**src/rtl/tpu_pkg.sv**
```systemverilog
// Shared types and address map for the tpuv1 matrix-unit sequencer.
package tpu_pkg;

  typedef enum logic [1:0] {
    IDLE   = 2'd0,
    C_WAIT = 2'd1,
    MULT   = 2'd2
  } state_t;

  localparam logic [15:0] A_BASE     = 16'h0100;
  localparam logic [15:0] B_BASE     = 16'h0200;
  localparam logic [15:0] C_BASE     = 16'h0300;
  localparam logic [15:0] C_LAST     = 16'h037F;
  localparam logic [15:0] START_ADDR = 16'h0400;
  localparam logic [15:0] A_MASK     = 16'hFFC0;
  localparam logic [15:0] B_MASK     = 16'hFFC0;
  localparam logic [15:0] C_MASK     = 16'hFF80;

  function automatic int mult_cycles(input int dim);
    return 3 * dim - 2;
  endfunction

endpackage

```
**src/rtl/tpu_addr_dec.sv**
```systemverilog
// Region decode of a host address into tpu_seq write targets.
module tpu_addr_dec
  import tpu_pkg::*;
#(
  parameter int ADDRW = 16
) (
  input  logic [ADDRW-1:0] addr,
  input  logic             r_w,
  output logic             is_a,
  output logic             is_b,
  output logic             is_c_lo,
  output logic             is_c_hi,
  output logic             is_start
);

  logic in_c;

  assign in_c = ((addr & ADDRW'(C_MASK)) == ADDRW'(C_BASE))
             && (addr <= ADDRW'(C_LAST));

  assign is_a     = r_w && ((addr & ADDRW'(A_MASK)) == ADDRW'(A_BASE));
  assign is_b     = r_w && ((addr & ADDRW'(B_MASK)) == ADDRW'(B_BASE));
  assign is_c_lo  = r_w && in_c && !addr[3];
  assign is_c_hi  = r_w && in_c && addr[3];
  assign is_start = r_w && (addr == ADDRW'(START_ADDR));

endmodule

```
**src/rtl/tpu_seq.sv**
```systemverilog
// Host-bus sequencer: strobes for memA/memB/array, C-row assembly,
// and the fixed-length multiply that holds off the host.
module tpu_seq
  import tpu_pkg::*;
#(
  parameter int BITS_AB = 8,
  parameter int BITS_C  = 16,
  parameter int DIM     = 8,
  parameter int ADDRW   = 16,
  parameter int DATAW   = 64
) (
  input  logic                      clk,
  input  logic                      rst_n,
  input  logic                      req,
  input  logic                      r_w,
  input  logic [ADDRW-1:0]          addr,
  input  logic [DATAW-1:0]          data_in,
  output logic                      ready,
  output logic                      busy,
  output logic                      done,
  output logic                      c_err,
  output logic                      wr_a,
  output logic [$clog2(DIM)-1:0]    a_row,
  output logic                      en_b,
  output logic                      wr_c,
  output logic [$clog2(DIM)-1:0]    c_row,
  output logic [DIM*BITS_C-1:0]     c_data,
  output logic                      rd_half,
  output logic                      en_sys
);

  localparam int RW = $clog2(DIM);
  localparam int MC = mult_cycles(DIM);
  localparam int CW = $clog2(MC);
  localparam logic [CW-1:0] LAST = CW'(MC - 1);

  if (DIM * BITS_C != 2 * DATAW || 2 * BITS_AB > BITS_C) begin : g_chk
    $error("tpu_seq: inconsistent width parameters");
  end

  state_t           state, state_nxt;
  logic [CW-1:0]    count, count_nxt;
  logic [DATAW-1:0] c_lo, c_lo_nxt;
  logic [RW-1:0]    c_pend, c_pend_nxt;
  logic             c_err_nxt;
  logic             fresh;
  logic             wr;
  logic             is_a, is_b, is_c_lo, is_c_hi, is_start;

  tpu_addr_dec #(.ADDRW(ADDRW)) u_dec (
    .addr     (addr),
    .r_w      (r_w),
    .is_a     (is_a),
    .is_b     (is_b),
    .is_c_lo  (is_c_lo),
    .is_c_hi  (is_c_hi),
    .is_start (is_start)
  );

  assign ready   = (state != MULT);
  assign busy    = (state == MULT);
  assign en_sys  = (state == MULT);
  assign wr      = req && ready && r_w;
  assign a_row   = addr[3 +: RW];
  assign c_row   = addr[4 +: RW];
  assign rd_half = addr[3];
  assign c_data  = {data_in, c_lo};

  always_comb begin
    state_nxt  = state;
    count_nxt  = count;
    c_lo_nxt   = c_lo;
    c_pend_nxt = c_pend;
    c_err_nxt  = c_err;
    wr_a       = 1'b0;
    en_b       = 1'b0;
    wr_c       = 1'b0;
    fresh      = 1'b0;
    if (state == MULT) begin
      count_nxt = count + 1'b1;
      if (count == LAST) begin
        state_nxt = IDLE;
        count_nxt = '0;
      end
    end else if (wr) begin
      fresh = 1'b1;
      // A mapped write other than the matching high half breaks the pair.
      if (state == C_WAIT) begin
        if (is_c_hi && c_row == c_pend) begin
          wr_c      = 1'b1;
          state_nxt = IDLE;
          fresh     = 1'b0;
        end else if (is_a || is_b || is_c_lo || is_c_hi || is_start) begin
          c_err_nxt = 1'b1;
          state_nxt = IDLE;
        end
      end
      if (fresh) begin
        unique case (1'b1)
          is_a: wr_a = 1'b1;
          is_b: en_b = 1'b1;
          is_c_lo: begin
            c_lo_nxt   = data_in;
            c_pend_nxt = c_row;
            state_nxt  = C_WAIT;
          end
          is_c_hi: c_err_nxt = 1'b1;
          is_start: begin
            state_nxt = MULT;
            count_nxt = '0;
            c_err_nxt = 1'b0;
          end
          default: ;
        endcase
      end
    end
  end

  always_ff @(posedge clk or negedge rst_n) begin
    if (!rst_n) begin
      state  <= IDLE;
      count  <= '0;
      c_lo   <= '0;
      c_pend <= '0;
      c_err  <= 1'b0;
      done   <= 1'b0;
    end else begin
      state  <= state_nxt;
      count  <= count_nxt;
      c_lo   <= c_lo_nxt;
      c_pend <= c_pend_nxt;
      c_err  <= c_err_nxt;
      done   <= (state == MULT) && (count == LAST);
    end
  end

endmodule
```
**config.mk**
```make
export PLATFORM = asap7
export DESIGN_NAME = tpu_seq
export DESIGN_NICKNAME = d
export VERILOG_FILES = /design/src/rtl/tpu_pkg.sv /design/src/rtl/tpu_addr_dec.sv /design/src/rtl/tpu_seq.sv
export SDC_FILE = /design/constraint.sdc
export NUM_CORES = 1
export LEC_CHECK = 0
export BUFFER_PORTS_ARGS = -buffer_cell BUFx2_ASAP7_75t_R
export CORE_ASPECT_RATIO = 1.25
export CORE_MARGIN = 0.5
export CORE_UTILIZATION = 35
export CORNER = BC
export CTS_BUF_LIST = BUFx16f_ASAP7_75t_R
export CTS_CLUSTER_SIZE = 30
export DETAILED_ROUTE_END_ITERATION = 10
export PLACE_DENSITY_LB_ADDON = 0.2
export SYNTH_ARGS = -nofsm -noshare
export SYNTH_HDL_FRONTEND = slang
export SYNTH_SLANG_ARGS = --single-unit
```
**constraint.sdc**
```tcl
# times in ps, capacitances in fF
create_clock -name clk -period 380 [get_ports clk]
set_input_delay 0 -clock clk [delete_from_list [all_inputs] [get_ports clk]]
set_output_delay 0 -clock clk [all_outputs]
set_load 5 [all_outputs]
```
==> run_results.csv, run 1 <==
group,metric,value,unit
timing,rsz0062_at_grt,"no",
grt,grt_use_total,0.0866,
synthesis,seq_area_frac_synth,0.496,
critical_path,start_kind,"register",
pwr,switchingPower,0.205,mW
pwr,clockPowerShare,0.549,
critical_path,rr_endpoint,"c_lo[15]",
die,rows,53,
critical_path,rr_startpoint,"state[1]",
synthesis,synthDominantCellAreaShare,0.496,
die,start_util,0.354,
drt,final_antenna_net_count,0,
synthesis,ys_ff_latch,76,
pwr,worst_ir_drop_vdd,2.65,mV
synthesis,synth-main-ff-cell,"DFFASRHQNx1",
clocking,path_clk_slew,9,ps
drt,routed_wirelength,1.36,mm
placed_design,dpl.hpwl,922,um
final_layout,nNetsFinal,916,
timing,hold_viol,11,
critical_path,crit_chain,"INVx2 > AND2x4 > INVx5 > NAND2x2 > NOR3x1 > BUFx3 > AO21x1 > BUFx2",
final_layout,fin_area,89.7,sq um
timing,fin_skew,2.81,ps
die,fp.dieW,12.5,um
timing,report.final.setup_viol,0,
pwr,combPwrFrac,0.189,
clocking,cts_resized,0,
synthesis,synth.largest_area_cell,"DFFASRHQNx1",
synthesis,synth_area,58.1,sq um
die,io_pins,227,
critical_path,crit_required,402,ps
clocking,postCtsSetupBuffers,0,
clocking,cts_tree,"built",
timing,tns,0,ps
final_layout,postLayoutCoreUtil,0.548,
critical_path,ff2ff_setup_slack,134,ps
timing,worst_hold_slack,-4.96,ps
grt,gr-total-overflow,0,
final_layout,mostFrequentLayoutCells,"387 x BUFx2, 81 x INVx1, 76 x DFFASRHQNx1, 76 x TIEHIx1, 68 x AND2x2",
outcome,violations,"negative hold slack",
timing,drv_slew,0,
clocking,insertion_delay,37,ps
drt,dr.pass1.iters,4,
drt,vias,5104,
timing,max-slew-margin-rel,0.440,
clocking,ctsLongestPathBuffers,2,
critical_path,critPathMaxStageDelay,59,ps
synthesis,yosysWarnings,1,
placed_design,portBuffers,226,
grt,grt_max_degree,71,
final_layout,layout.cells.most_common,"BUFx2",
drt,avgViaCountPerCell,5.41,
die,fp.dieArea,193,sq um
grt,grt_pass1_wl,2.18,mm
min_path,hold_class,"in -> async",
critical_path,crit_fanout,70,
synthesis,async_reset_ff_frac,1.00,
critical_path,crit_path_end_kind,"register",
timing,final.min_clock_period,246,ps
timing,min_period_over_period,0.648,
critical_path,path_class,"reg -> reg",
synthesis,ys_top_cells_by_area,"DFFASRHQNx1 50%, AND2x2 10%, BUFx2 10%",
synthesis,syn_avg_cell_area,0.132,sq um
timing,tightest_slew,179,ps
pwr,switching_share,0.312,
clocking,cts_num_sinks,76,
timing,achievable-frequency,4060,MHz
final_layout,drive_above_1_share,0.615,
synthesis,synthDistinctLibCells,31,
drt,detail_route.wl_per_cell,1.44,um
critical_path,critPathArrivalTime,268,ps
pwr,power_density,7340,mW/mm^2
clocking,clockRootBuffer,"BUFx16f",
placed_design,post-place-ws,145,ps
pwr,total_power,0.658,mW
clocking,htreeDepth,3,
drt,drt_iter0_drc,93,
placed_design,post_dp_cell_area,74.5,sq um
pwr,p_int,0.453,mW
timing,worst_slack,134,ps
drt,drc,0,
grt,grt_pass1_vias,5265,
placed_design,dp_cells,766,
final_layout,n_antenna_cell,0,
critical_path,reg2reg_depth,8,
die,die_h,15.4,um
die,core_region_area,164,sq um
synthesis,synthCells,441,
outcome,status,"complete, but fails checks",
flow_run,drv_cap,0,
placed_design,gp_congestion,0.538,
clocking,cts_buffers,9,
pwr,seqPwrFrac,0.262,
critical_path,cp_slowest_cell,"BUFx3",
pwr,p_leak,50.7,nW
final_layout,fin_cells,943,
final_layout,syn_to_final_growth,54.5,%
kinds of logic (layout without fill, tap and decap cells):
| logic type | after synthesis | after routing | share of synthesized area |
|---|---|---|---|
| AO/OA/AOI/OAI | 85 | 85 | 0.141 |
| AND/OR/NAND/NOR | 107 | 107 | 0.174 |
| flip-flops | 76 | 76 | 0.496 |
| buffers and inverters | 169 | 490 | 0.179 |
| XOR/XNOR | 3 | 3 | 0.00829 |
| other | 1 | 76 | 0.000753 |
sequential cells by signal (all words and copies together) (netlist names):
register and cells:
c_pend 3, done 1, count 5, c_err 1
state 2, c_lo 64
how the worst max path moves through the flow:
stage                endpoint  cells after the start  startpoint
floorplan            c_lo[53]                      9    state[1]
global placement    c_pend[0]                      8    state[1]
detailed placement  c_pend[0]                      8    state[1]
CTS                  c_lo[12]                      8    state[1]
global route         c_lo[51]                      8    state[1]
finish               c_lo[15]                      8    state[1]
per-layer routing:
layer / track usage / routed length [um] / vias to the layer above
M1: - / - / 1997
M2: 0.173 / 480 / 2604
M3: 0.185 / 679 / 388
M4: 0.0301 / 139 / 115
M5: 0.0346 / 60 / 0
M6: 0 / 0 / 0
M7: 0 / 0 / -
cell type report:
class,instances,area (sq um)
Multi-Input combinational cell,195,18.8
Inverter,83,3.70
Sequential cell,76,28.8
Timing Repair Buffer,391,28.6
Tap cell,106,3.09
Clock buffer,9,2.89
Tie cell,76,3.32
Fill cell,861,74.1
Clock inverter,7,0.525
power groups by stage:
stage | sequential, mW | combinational, mW | clock (mW)
floorplan | 0.176 | 0.0589 | 0
global placement | 0.176 | 0.0936 | 0
detailed placement | 0.176 | 0.0937 | 0
CTS | 0.173 | 0.123 | 0.367
global route | 0.172 | 0.129 | 0.374
finish | 0.173 | 0.124 | 0.361
cells in the mapped netlist (2+ instances only):
| library cell | number |
|---|---|
| INVx1 | 81 |
| BUFx6f | 6 |
| NOR2x1 | 7 |
| AND4x1 | 3 |
| XOR2x2 | 3 |
| DFFASRHQNx1 | 76 |
| OAI21x1 | 3 |
| AND3x1 | 6 |
| OR4x1 | 4 |
| BUFx2 | 80 |
| NOR3x1 | 3 |
| OA21x2 | 5 |
| OR5x1 | 3 |
| OR2x2 | 4 |
| AND2x2 | 68 |
| OR3x1 | 3 |
| AO21x2 | 20 |
| AO32x1 | 4 |
| NAND2x1 | 2 |
| AO21x1 | 49 |
critical path: cells and delay by family (launching register included):
family          cells  cell delay (ps)
compound gates      1               25
simple gates        3               42
flops               1               53
buf+inv             4               95
timing repair:
| item | in CTS | in global routing |
|---|---|---|
| hold buffers | 158 | 3 |
| setup endpoints to repair | 0 | 0 |
| hold endpoints to repair | 70 | 2 |
Note: power is estimated with default switching activity, not from simulation.
==> inputs of run 2 (changes only) <==
--- a/config.mk
+++ b/config.mk
@@ -5,6 +5,7 @@
 export SDC_FILE = /design/constraint.sdc
 export NUM_CORES = 1
 export LEC_CHECK = 0
+export ABC_AREA = 1
 export BUFFER_PORTS_ARGS = -buffer_cell BUFx2_ASAP7_75t_R
 export CORE_ASPECT_RATIO = 1.25
 export CORE_MARGIN = 0.5
==> constraint.sdc (replaced) <==
# times in ps, capacitances in fF
create_clock -name clk -period 243 [get_ports clk]
set_input_delay 0 -clock clk [delete_from_list [all_inputs] [get_ports clk]]
set_output_delay 0 -clock clk [all_outputs]
set_load 5 [all_outputs]
==> run 2 against run 1 <==
The run still ends with negative hold slack unresolved. Non-clock buffer count decreased by 8. Via count down 1.4%. Clock skew rose by 0.47 ps. Global-route usage shrank 0.81 points. Largest power group unchanged. Highest routed layer unchanged.
==> run_results.csv, run 2 <==
group,metric,value,unit
outcome,status,"complete, but fails checks",
outcome,violations,"negative hold slack",
clocking,cts_tree,"built",
drt,routed.top_layer,"M5",
drt,wl_m2,449,um
grt,grt_pass1_wl,2.10,mm
timing,max-slew-margin-rel,0.563,
synthesis,synthCells,462,
clocking,htreeDepth,3,
synthesis,synth_most_common_cell,"INVx1",
final_layout,drive_above_1_share,0.555,
placed_design,dp_cells,791,
synthesis,synthDistinctLibCells,29,
clocking,postCtsSetupBuffers,0,
die,start_util,0.357,
pwr,worst_ir_drop_vdd,4.73,mV
drt,dr.pass1.iters,3,
synthesis,async_reset_ff_frac,1.00,
critical_path,start_kind,"register",
die,die_h,15.8,um
min_path,hold_class,"in -> async",
critical_path,crit_path_end_kind,"register",
drt,wl_m4,122,um
clocking,ctsLongestPathBuffers,2,
timing,worst_hold_slack,-1.85,ps
drt,drc,0,
timing,achievable-frequency,4550,MHz
final_layout,fin_cells,957,
synthesis,synth-main-ff-cell,"DFFASRHQNx1",
clocking,hold_buffers,147,
critical_path,critPathMaxStageDelay,50,ps
synthesis,synth.largest_area_cell,"DFFASRHQNx1",
critical_path,path_class,"reg -> reg",
grt,grt_pass1_vias,4987,
timing,fin_skew,3.28,ps
timing,hold_viol,2,
final_layout,n_antenna_cell,0,
clocking,path_clk_slew,9,ps
final_layout,n_fill_cell,910,
synthesis,syn_avg_cell_area,0.133,sq um
die,rows,54,
timing,drv_slew,0,
critical_path,crit_fanout,27,
timing,tightest_slew,140,ps
die,fp.dieW,12.8,um
grt,grt_max_degree,77,
drt,routed-wl-m3,646,um
synthesis,yosysWarnings,1,
drt,routed_wirelength,1.31,mm
critical_path,critPathArrivalTime,242,ps
flow_run,drv_cap,0,
grt,gr-total-overflow,0,
final_layout,syn_to_final_growth,49.6,%
pwr,total_power,1.40,mW
clocking,cts_resized,0,
die,io_pins,227,
final_layout,biggestRegsByFlops,"c_lo: 64 flops, count: 5 flops, c_pend: 3 flops",
timing,rsz0062_at_grt,"no",
placed_design,gp_congestion,0.555,
drt,final_antenna_net_count,0,
clocking,cts_buffers,9,
final_layout,mostFrequentLayoutCells,"376 x BUFx2, 90 x INVx1, 82 x NOR2x1",
placed_design,portBuffers,226,
synthesis,seq_area_frac_synth,0.470,
critical_path,cp_slowest_cell,"DFFASRHQNx1",
drt,avgViaCountPerCell,5.26,
clocking,clockRootBuffer,"BUFx16f",
synthesis,netlist_top_cells_count,"89 x INVx1, 82 x NOR2x1, 76 x DFFASRHQNx1, 73 x BUFx2, 50 x AO21x2",
final_layout,nNetsFinal,928,
synthesis,synthDominantCellAreaShare,0.470,
timing,report.final.setup_viol,0,
synthesis,ys_ff_latch,76,
final_layout,layout.cells.most_common,"BUFx2",
drt,detail_route.wl_per_cell,1.37,um
clocking,insertion_delay,37,ps
timing,tns,0,ps
die,fp.dieArea,203,sq um
critical_path,crit_top_cell,"NOR2x2",
synthesis,synth_area,61.3,sq um
pwr,power_density,15200,mW/mm^2
critical_path,crit_required,265,ps
final_layout,largest_register,"c_lo",
grt,grt_use_total,0.0785,
timing,final.min_clock_period,220,ps
die,core_region_area,172,sq um
pwr,p_leak,57.2,nW
drt,drt_iter0_drc,80,
critical_path,crit_chain,"INVx3 > NOR2x2 > NOR2x2 > AND3x4 > BUFx6f > NOR2x1 > AO21x1 > BUFx2",
clocking,cts_num_sinks,76,
timing,min_period_over_period,0.905,
placed_design,dpl.hpwl,950,um
drt,vias,5035,
synthesis,ys_top_cells_by_area,"DFFASRHQNx1 47%, NOR2x1 12%, BUFx2 8.7%",
final_layout,largest_register_ffs,64,
-- run 2: final timing paths --
| path | depth (start not counted) | to | slack, ps | start |
|---|---|---|---|---|
| setup / recovery | 8 | c_lo[50] | 23 | state[0] |
| hold / removal | 4 | c_lo[36] | -2 | rst_n |
| setup reg to reg | 8 | c_lo[50] | 23 | state[0] |
| hold reg to reg | 1 | count[3] | 41 | count[3] |
| max in group asynchronous | 4 | c_lo[58] | 199 | rst_n |
| min in group clk | 4 | c_lo[51] | 1 | data_in[51] |
-- run 2: layout make-up --
class                   instances  area [sq um]  area share
flip-flops and latches         76          28.8       0.314
repair buffers                383          28.4       0.309
multi-input cells             206          20.5       0.224
inverters                      92          4.10      0.0447
tie cells                      76          3.32      0.0363
well taps                     108          3.15      0.0344
clock buffers                   9          2.89      0.0315
clock inverters                 7         0.525     0.00573
-- run 2: per-layer routing --
metal | up-vias | GRT usage
M7 | - | 0
M6 | 0 | 0
M5 | 0 | 0.0324
M4 | 127 | 0.0303
M3 | 330 | 0.168
M2 | 2571 | 0.153
M1 | 2007 | -
-- run 2: kinds of logic (layout without fill, tap and decap cells) --
| family | after synthesis | count (layout) | synth area share |
|---|---|---|---|
| compound gates | 86 | 86 | 0.143 |
| flops | 76 | 76 | 0.470 |
| buf+inv | 179 | 491 | 0.196 |
| simple gates | 116 | 116 | 0.179 |
| other cells | 1 | 76 | 0.000714 |
| xor+xnor | 4 | 4 | 0.0105 |
-- run 2: critical path, delay by kind of cell, from the launching register on --
kind | cells | cell delay (ps)
AOI/OAI and AO/OA | 1 | 13
buffers and inverters | 3 | 53
DFF | 1 | 50
and+or+nand+nor | 4 | 79
-- run 2: stage by stage --
step / area, sq um / worst slack (ps) / util
2_1_floorplan: 64.5 / 45.4 / -
3_3_place_gp: 77.3 / 43.2 / 0.451
3_5_place_dp: 77.3 / 39.1 / 0.451
4_1_cts: 91.5 / 24.9 / 0.533
5_1_grt: 91.7 / 15.4 / 0.534
6_report: 91.7 / 23.1 / 0.534
-- run 2: power by group --
part,internal (mW),total (mW),switching (mW)
clock network,0.350,0.561,0.211
logic,0.158,0.362,0.204
registers,0.446,0.472,0.0259
total,0.954,1.40,0.441
==> inputs of run 3 (changes only) <==
--- a/config.mk
+++ b/config.mk
@@ -17,4 +17,6 @@
 export PLACE_DENSITY_LB_ADDON = 0.2
 export SYNTH_ARGS = -nofsm -noshare
 export SYNTH_HDL_FRONTEND = slang
+export SYNTH_HIERARCHICAL = 1
+export SYNTH_MINIMUM_KEEP_SIZE = 0
 export SYNTH_SLANG_ARGS = --single-unit
==> run 3 against run 2 <==
The flow now finishes without violations. Register-to-register slack improved by 5 ps. Combinational power rose by 18%. Hold slack improved by 2.4 ps. Critical path depth down 2. Cell area rose by 14%. Non-clock buffer count increased by 54. Maximum frequency down 3.8%. Clock skew decreased by 0.91 ps.
==> run_results.csv, run 3 <==
group,metric,value,unit
outcome,status,"complete, no violations",
synthesis,synth_compound_area_frac,0.263,
die,core_region_area,191,sq um
flow_run,drv_cap,0,
final_layout,syn_to_final_growth,52.3,%
timing,achievable-frequency,4380,MHz
drt,vias,5955,
final_layout,n_fill_cell,1000,
synthesis,synth_most_common_cell,"INVx1",
synthesis,synth_area,68.5,sq um
die,fp.dieW,13.5,um
die,start_util,0.358,
timing,fin_skew,2.37,ps
clocking,htreeDepth,3,
drt,routed_wirelength,1.60,mm
pwr,seqPwrFrac,0.256,
grt,grt_pass1_wl,2.60,mm
drt,wl_m2,519,um
critical_path,path_buf_inv,2,
grt,grt_max_degree,68,
die,fp.dieArea,225,sq um
critical_path,critPathArrivalTime,229,ps
synthesis,synthDistinctLibCells,26,
drt,dr.pass1.iters,3,
pwr,switching_share,0.365,
drt,wl_m4,153,um
critical_path,path_class,"reg -> out",
clocking,cts_num_sinks,76,
critical_path,critPathMaxStageDelay,43,ps
pwr,p_leak,57.4,nW
synthesis,synth_xor_xnor_area_share,0.0141,
pwr,combPwrFrac,0.324,
critical_path,critPathTopFamily,"simple AND/OR/NAND/NOR gates",
final_layout,nNetsFinal,1060,
min_path,hold_class,"in -> reg",
drt,routed.top_layer,"M5",
clocking,clockRootBuffer,"BUFx16f",
synthesis,syn_avg_cell_area,0.125,sq um
grt,grt_pass1_vias,6089,
drt,detail_route.wl_per_cell,1.46,um
placed_design,portBuffers,226,
pwr,p_int,0.838,mW
drt,final_antenna_net_count,0,
drt,drc,0,
final_layout,largest_register,"c_lo",
synthesis,synthCells,549,
final_layout,biggestRegsByFlops,"c_lo: 64 flops, count: 5 flops, c_pend: 3 flops",
timing,max-slew-margin-rel,0.759,
clocking,insertion_delay,37,ps
final_layout,mostFrequentLayoutCells,"426 x BUFx2, 153 x INVx1, 142 x AOI21x1",
die,die_h,16.6,um
clocking,path_clk_slew,8,ps
synthesis,seq_area_frac_synth,0.421,
pwr,worst_ir_drop_vdd,5.58,mV
timing,final.min_clock_period,229,ps
timing,min_period_over_period,0.940,
timing,hold_viol,0,
synthesis,yosysWarnings,33,
timing,tns,0,ps
critical_path,cp_slowest_cell,"DFFASRHQNx1",
clocking,ctsLongestPathBuffers,2,
die,io_pins,227,
critical_path,crit_chain,"XNOR2x2 > NOR2x1 > NAND2x2 > BUFx24 > AND3x1 > BUFx2",
critical_path,start_kind,"register",
timing,tightest_slew,77.0,ps
critical_path,crit_required,243,ps
synthesis,synth-main-ff-cell,"DFFASRHQNx1",
synthesis,ys_ff_latch,76,
critical_path,crit_path_end_kind,"primary output",
clocking,cts_buffers,9,
timing,report.final.setup_viol,0,
timing,drv_slew,0,
final_layout,n_antenna_cell,0,
synthesis,synth.largest_area_cell,"DFFASRHQNx1",
final_layout,layout.cells.most_common,"BUFx2",
final_layout,largest_register_ffs,64,
die,rows,57,
clocking,cts_tree,"built",
final_layout,drive_above_1_share,0.486,
synthesis,ys_top_cells_by_area,"DFFASRHQNx1 42%, AOI21x1 24%, INVx1 9.8%",
grt,gr-total-overflow,0,
drt,drt_iter0_drc,82,
pwr,switchingPower,0.482,mW
synthesis,async_reset_ff_frac,1.00,
synthesis,synthDominantCellAreaShare,0.421,
placed_design,gp_congestion,0.565,
synthesis,synth_comb_area_leader,"compound AO/OA/AOI/OAI gates",
pwr,total_power,1.32,mW
placed_design,dpl.hpwl,1.13,mm
synthesis,synth_simple_gate_area_frac,0.0967,
drt,routed-wl-m3,852,um
drt,avgViaCountPerCell,5.44,
synthesis,synth_fa_ha_area_frac,0,
timing,rsz0062_at_grt,"no",
pwr,power_density,12600,mW/mm^2
critical_path,crit_fanout,48,
synthesis,netlist_top_cells_count,"153 x INVx1, 142 x AOI21x1, 88 x BUFx2, 76 x DFFASRHQNx1, 23 x NOR2x1",
grt,grt_use_total,0.0894,
pwr,clockPowerShare,0.419,
-- run 3: cell count changes in the layout (fill, tap and decap cells not counted), moves of 3 or more --
cell     delta
BUFx2      +50
AO21x2     -50
NAND2x1     +7
INVx1      +63
AO21x1     -18
AND2x2      -3
AOI21x1   +136
INVx3       -4
NOR2x1     -60
XNOR2x2     +3
NAND2x2     +3
-- run 3: kinds of logic after synthesis --
group | after synthesis
and+or+nand+nor | 61
buffers and inverters | 250
DFF | 76
other | 1
xor gates and xnor gates | 6
AOI/OAI and AO/OA | 155
-- run 3: tightest hold or removal path: cells and delay by family --
family,cells,cell delay [ps]
AOI/OAI and AO/OA,1,7
buffers and inverters,4,41
-- run 3: power by group through the flow --
stage	clock (mW)	sequential [mW]	combinational [mW]
CTS	0.560	0.339	0.421
global route	0.576	0.340	0.446
detailed placement	0	0.344	0.359
finish	0.553	0.338	0.428
global placement	0	0.342	0.357
floorplan	0	0.323	0.309
-- run 3: routing by layer --
metal  up-vias  global-route usage
M1        2346                   -
M6           0                   0
M3         377               0.197
M7           -                   0
M5           0              0.0297
M2        3097               0.172
M4         135              0.0359
-- run 3: worst paths after layout --
kind                            end  cells past startpoint  slack (ps)        start
min in group asynchronous   c_lo[6]                      4           4        rst_n
max in group asynchronous  c_lo[62]                      4         211        rst_n
min                        c_lo[53]                      5         0.5  data_in[53]
max                            wr_a                      6          14    c_pend[1]
max reg2reg                c_lo[63]                      7          28     state[1]
min reg2reg                count[2]                      1          41     count[2]
-- run 3: through the flow --
stage	std cells	util	hold slack [ps]	area, sq um	worst slack, ps
6_report	1094	0.546	0.536	104	14.5
5_1_grt	1094	0.546	0.524	104	2.72
4_1_cts	1072	0.537	-23.7	103	1.40
3_5_place_dp	878	0.451	10.8	86.3	29.2
3_3_place_gp	878	0.451	10.8	86.3	30.4
2_1_floorplan	624	-	-16.9	71.8	35.1
-- run 3: area by class of cell --
class	instances	area, sq um	area share
tie cells	76	3.32	0.0319
inverters	154	6.75	0.0647
clock buffers	9	2.89	0.0277
flip-flops and latches	76	28.8	0.276
repair buffers	437	33.1	0.317
multi-input cells	222	25.7	0.247
clock inverters	6	0.423	0.00405
well taps	114	3.32	0.0319
-- run 3: what timing repair did --
item | 4_1_cts | 5_1_grt
gates resized for setup | 1 | 0
pin swaps | 1 | 0
endpoints found under the setup margin | 2 | 2
setup buffers | 0 | 1
hold buffers | 179 | 21
endpoints found under the hold margin | 86 | 10
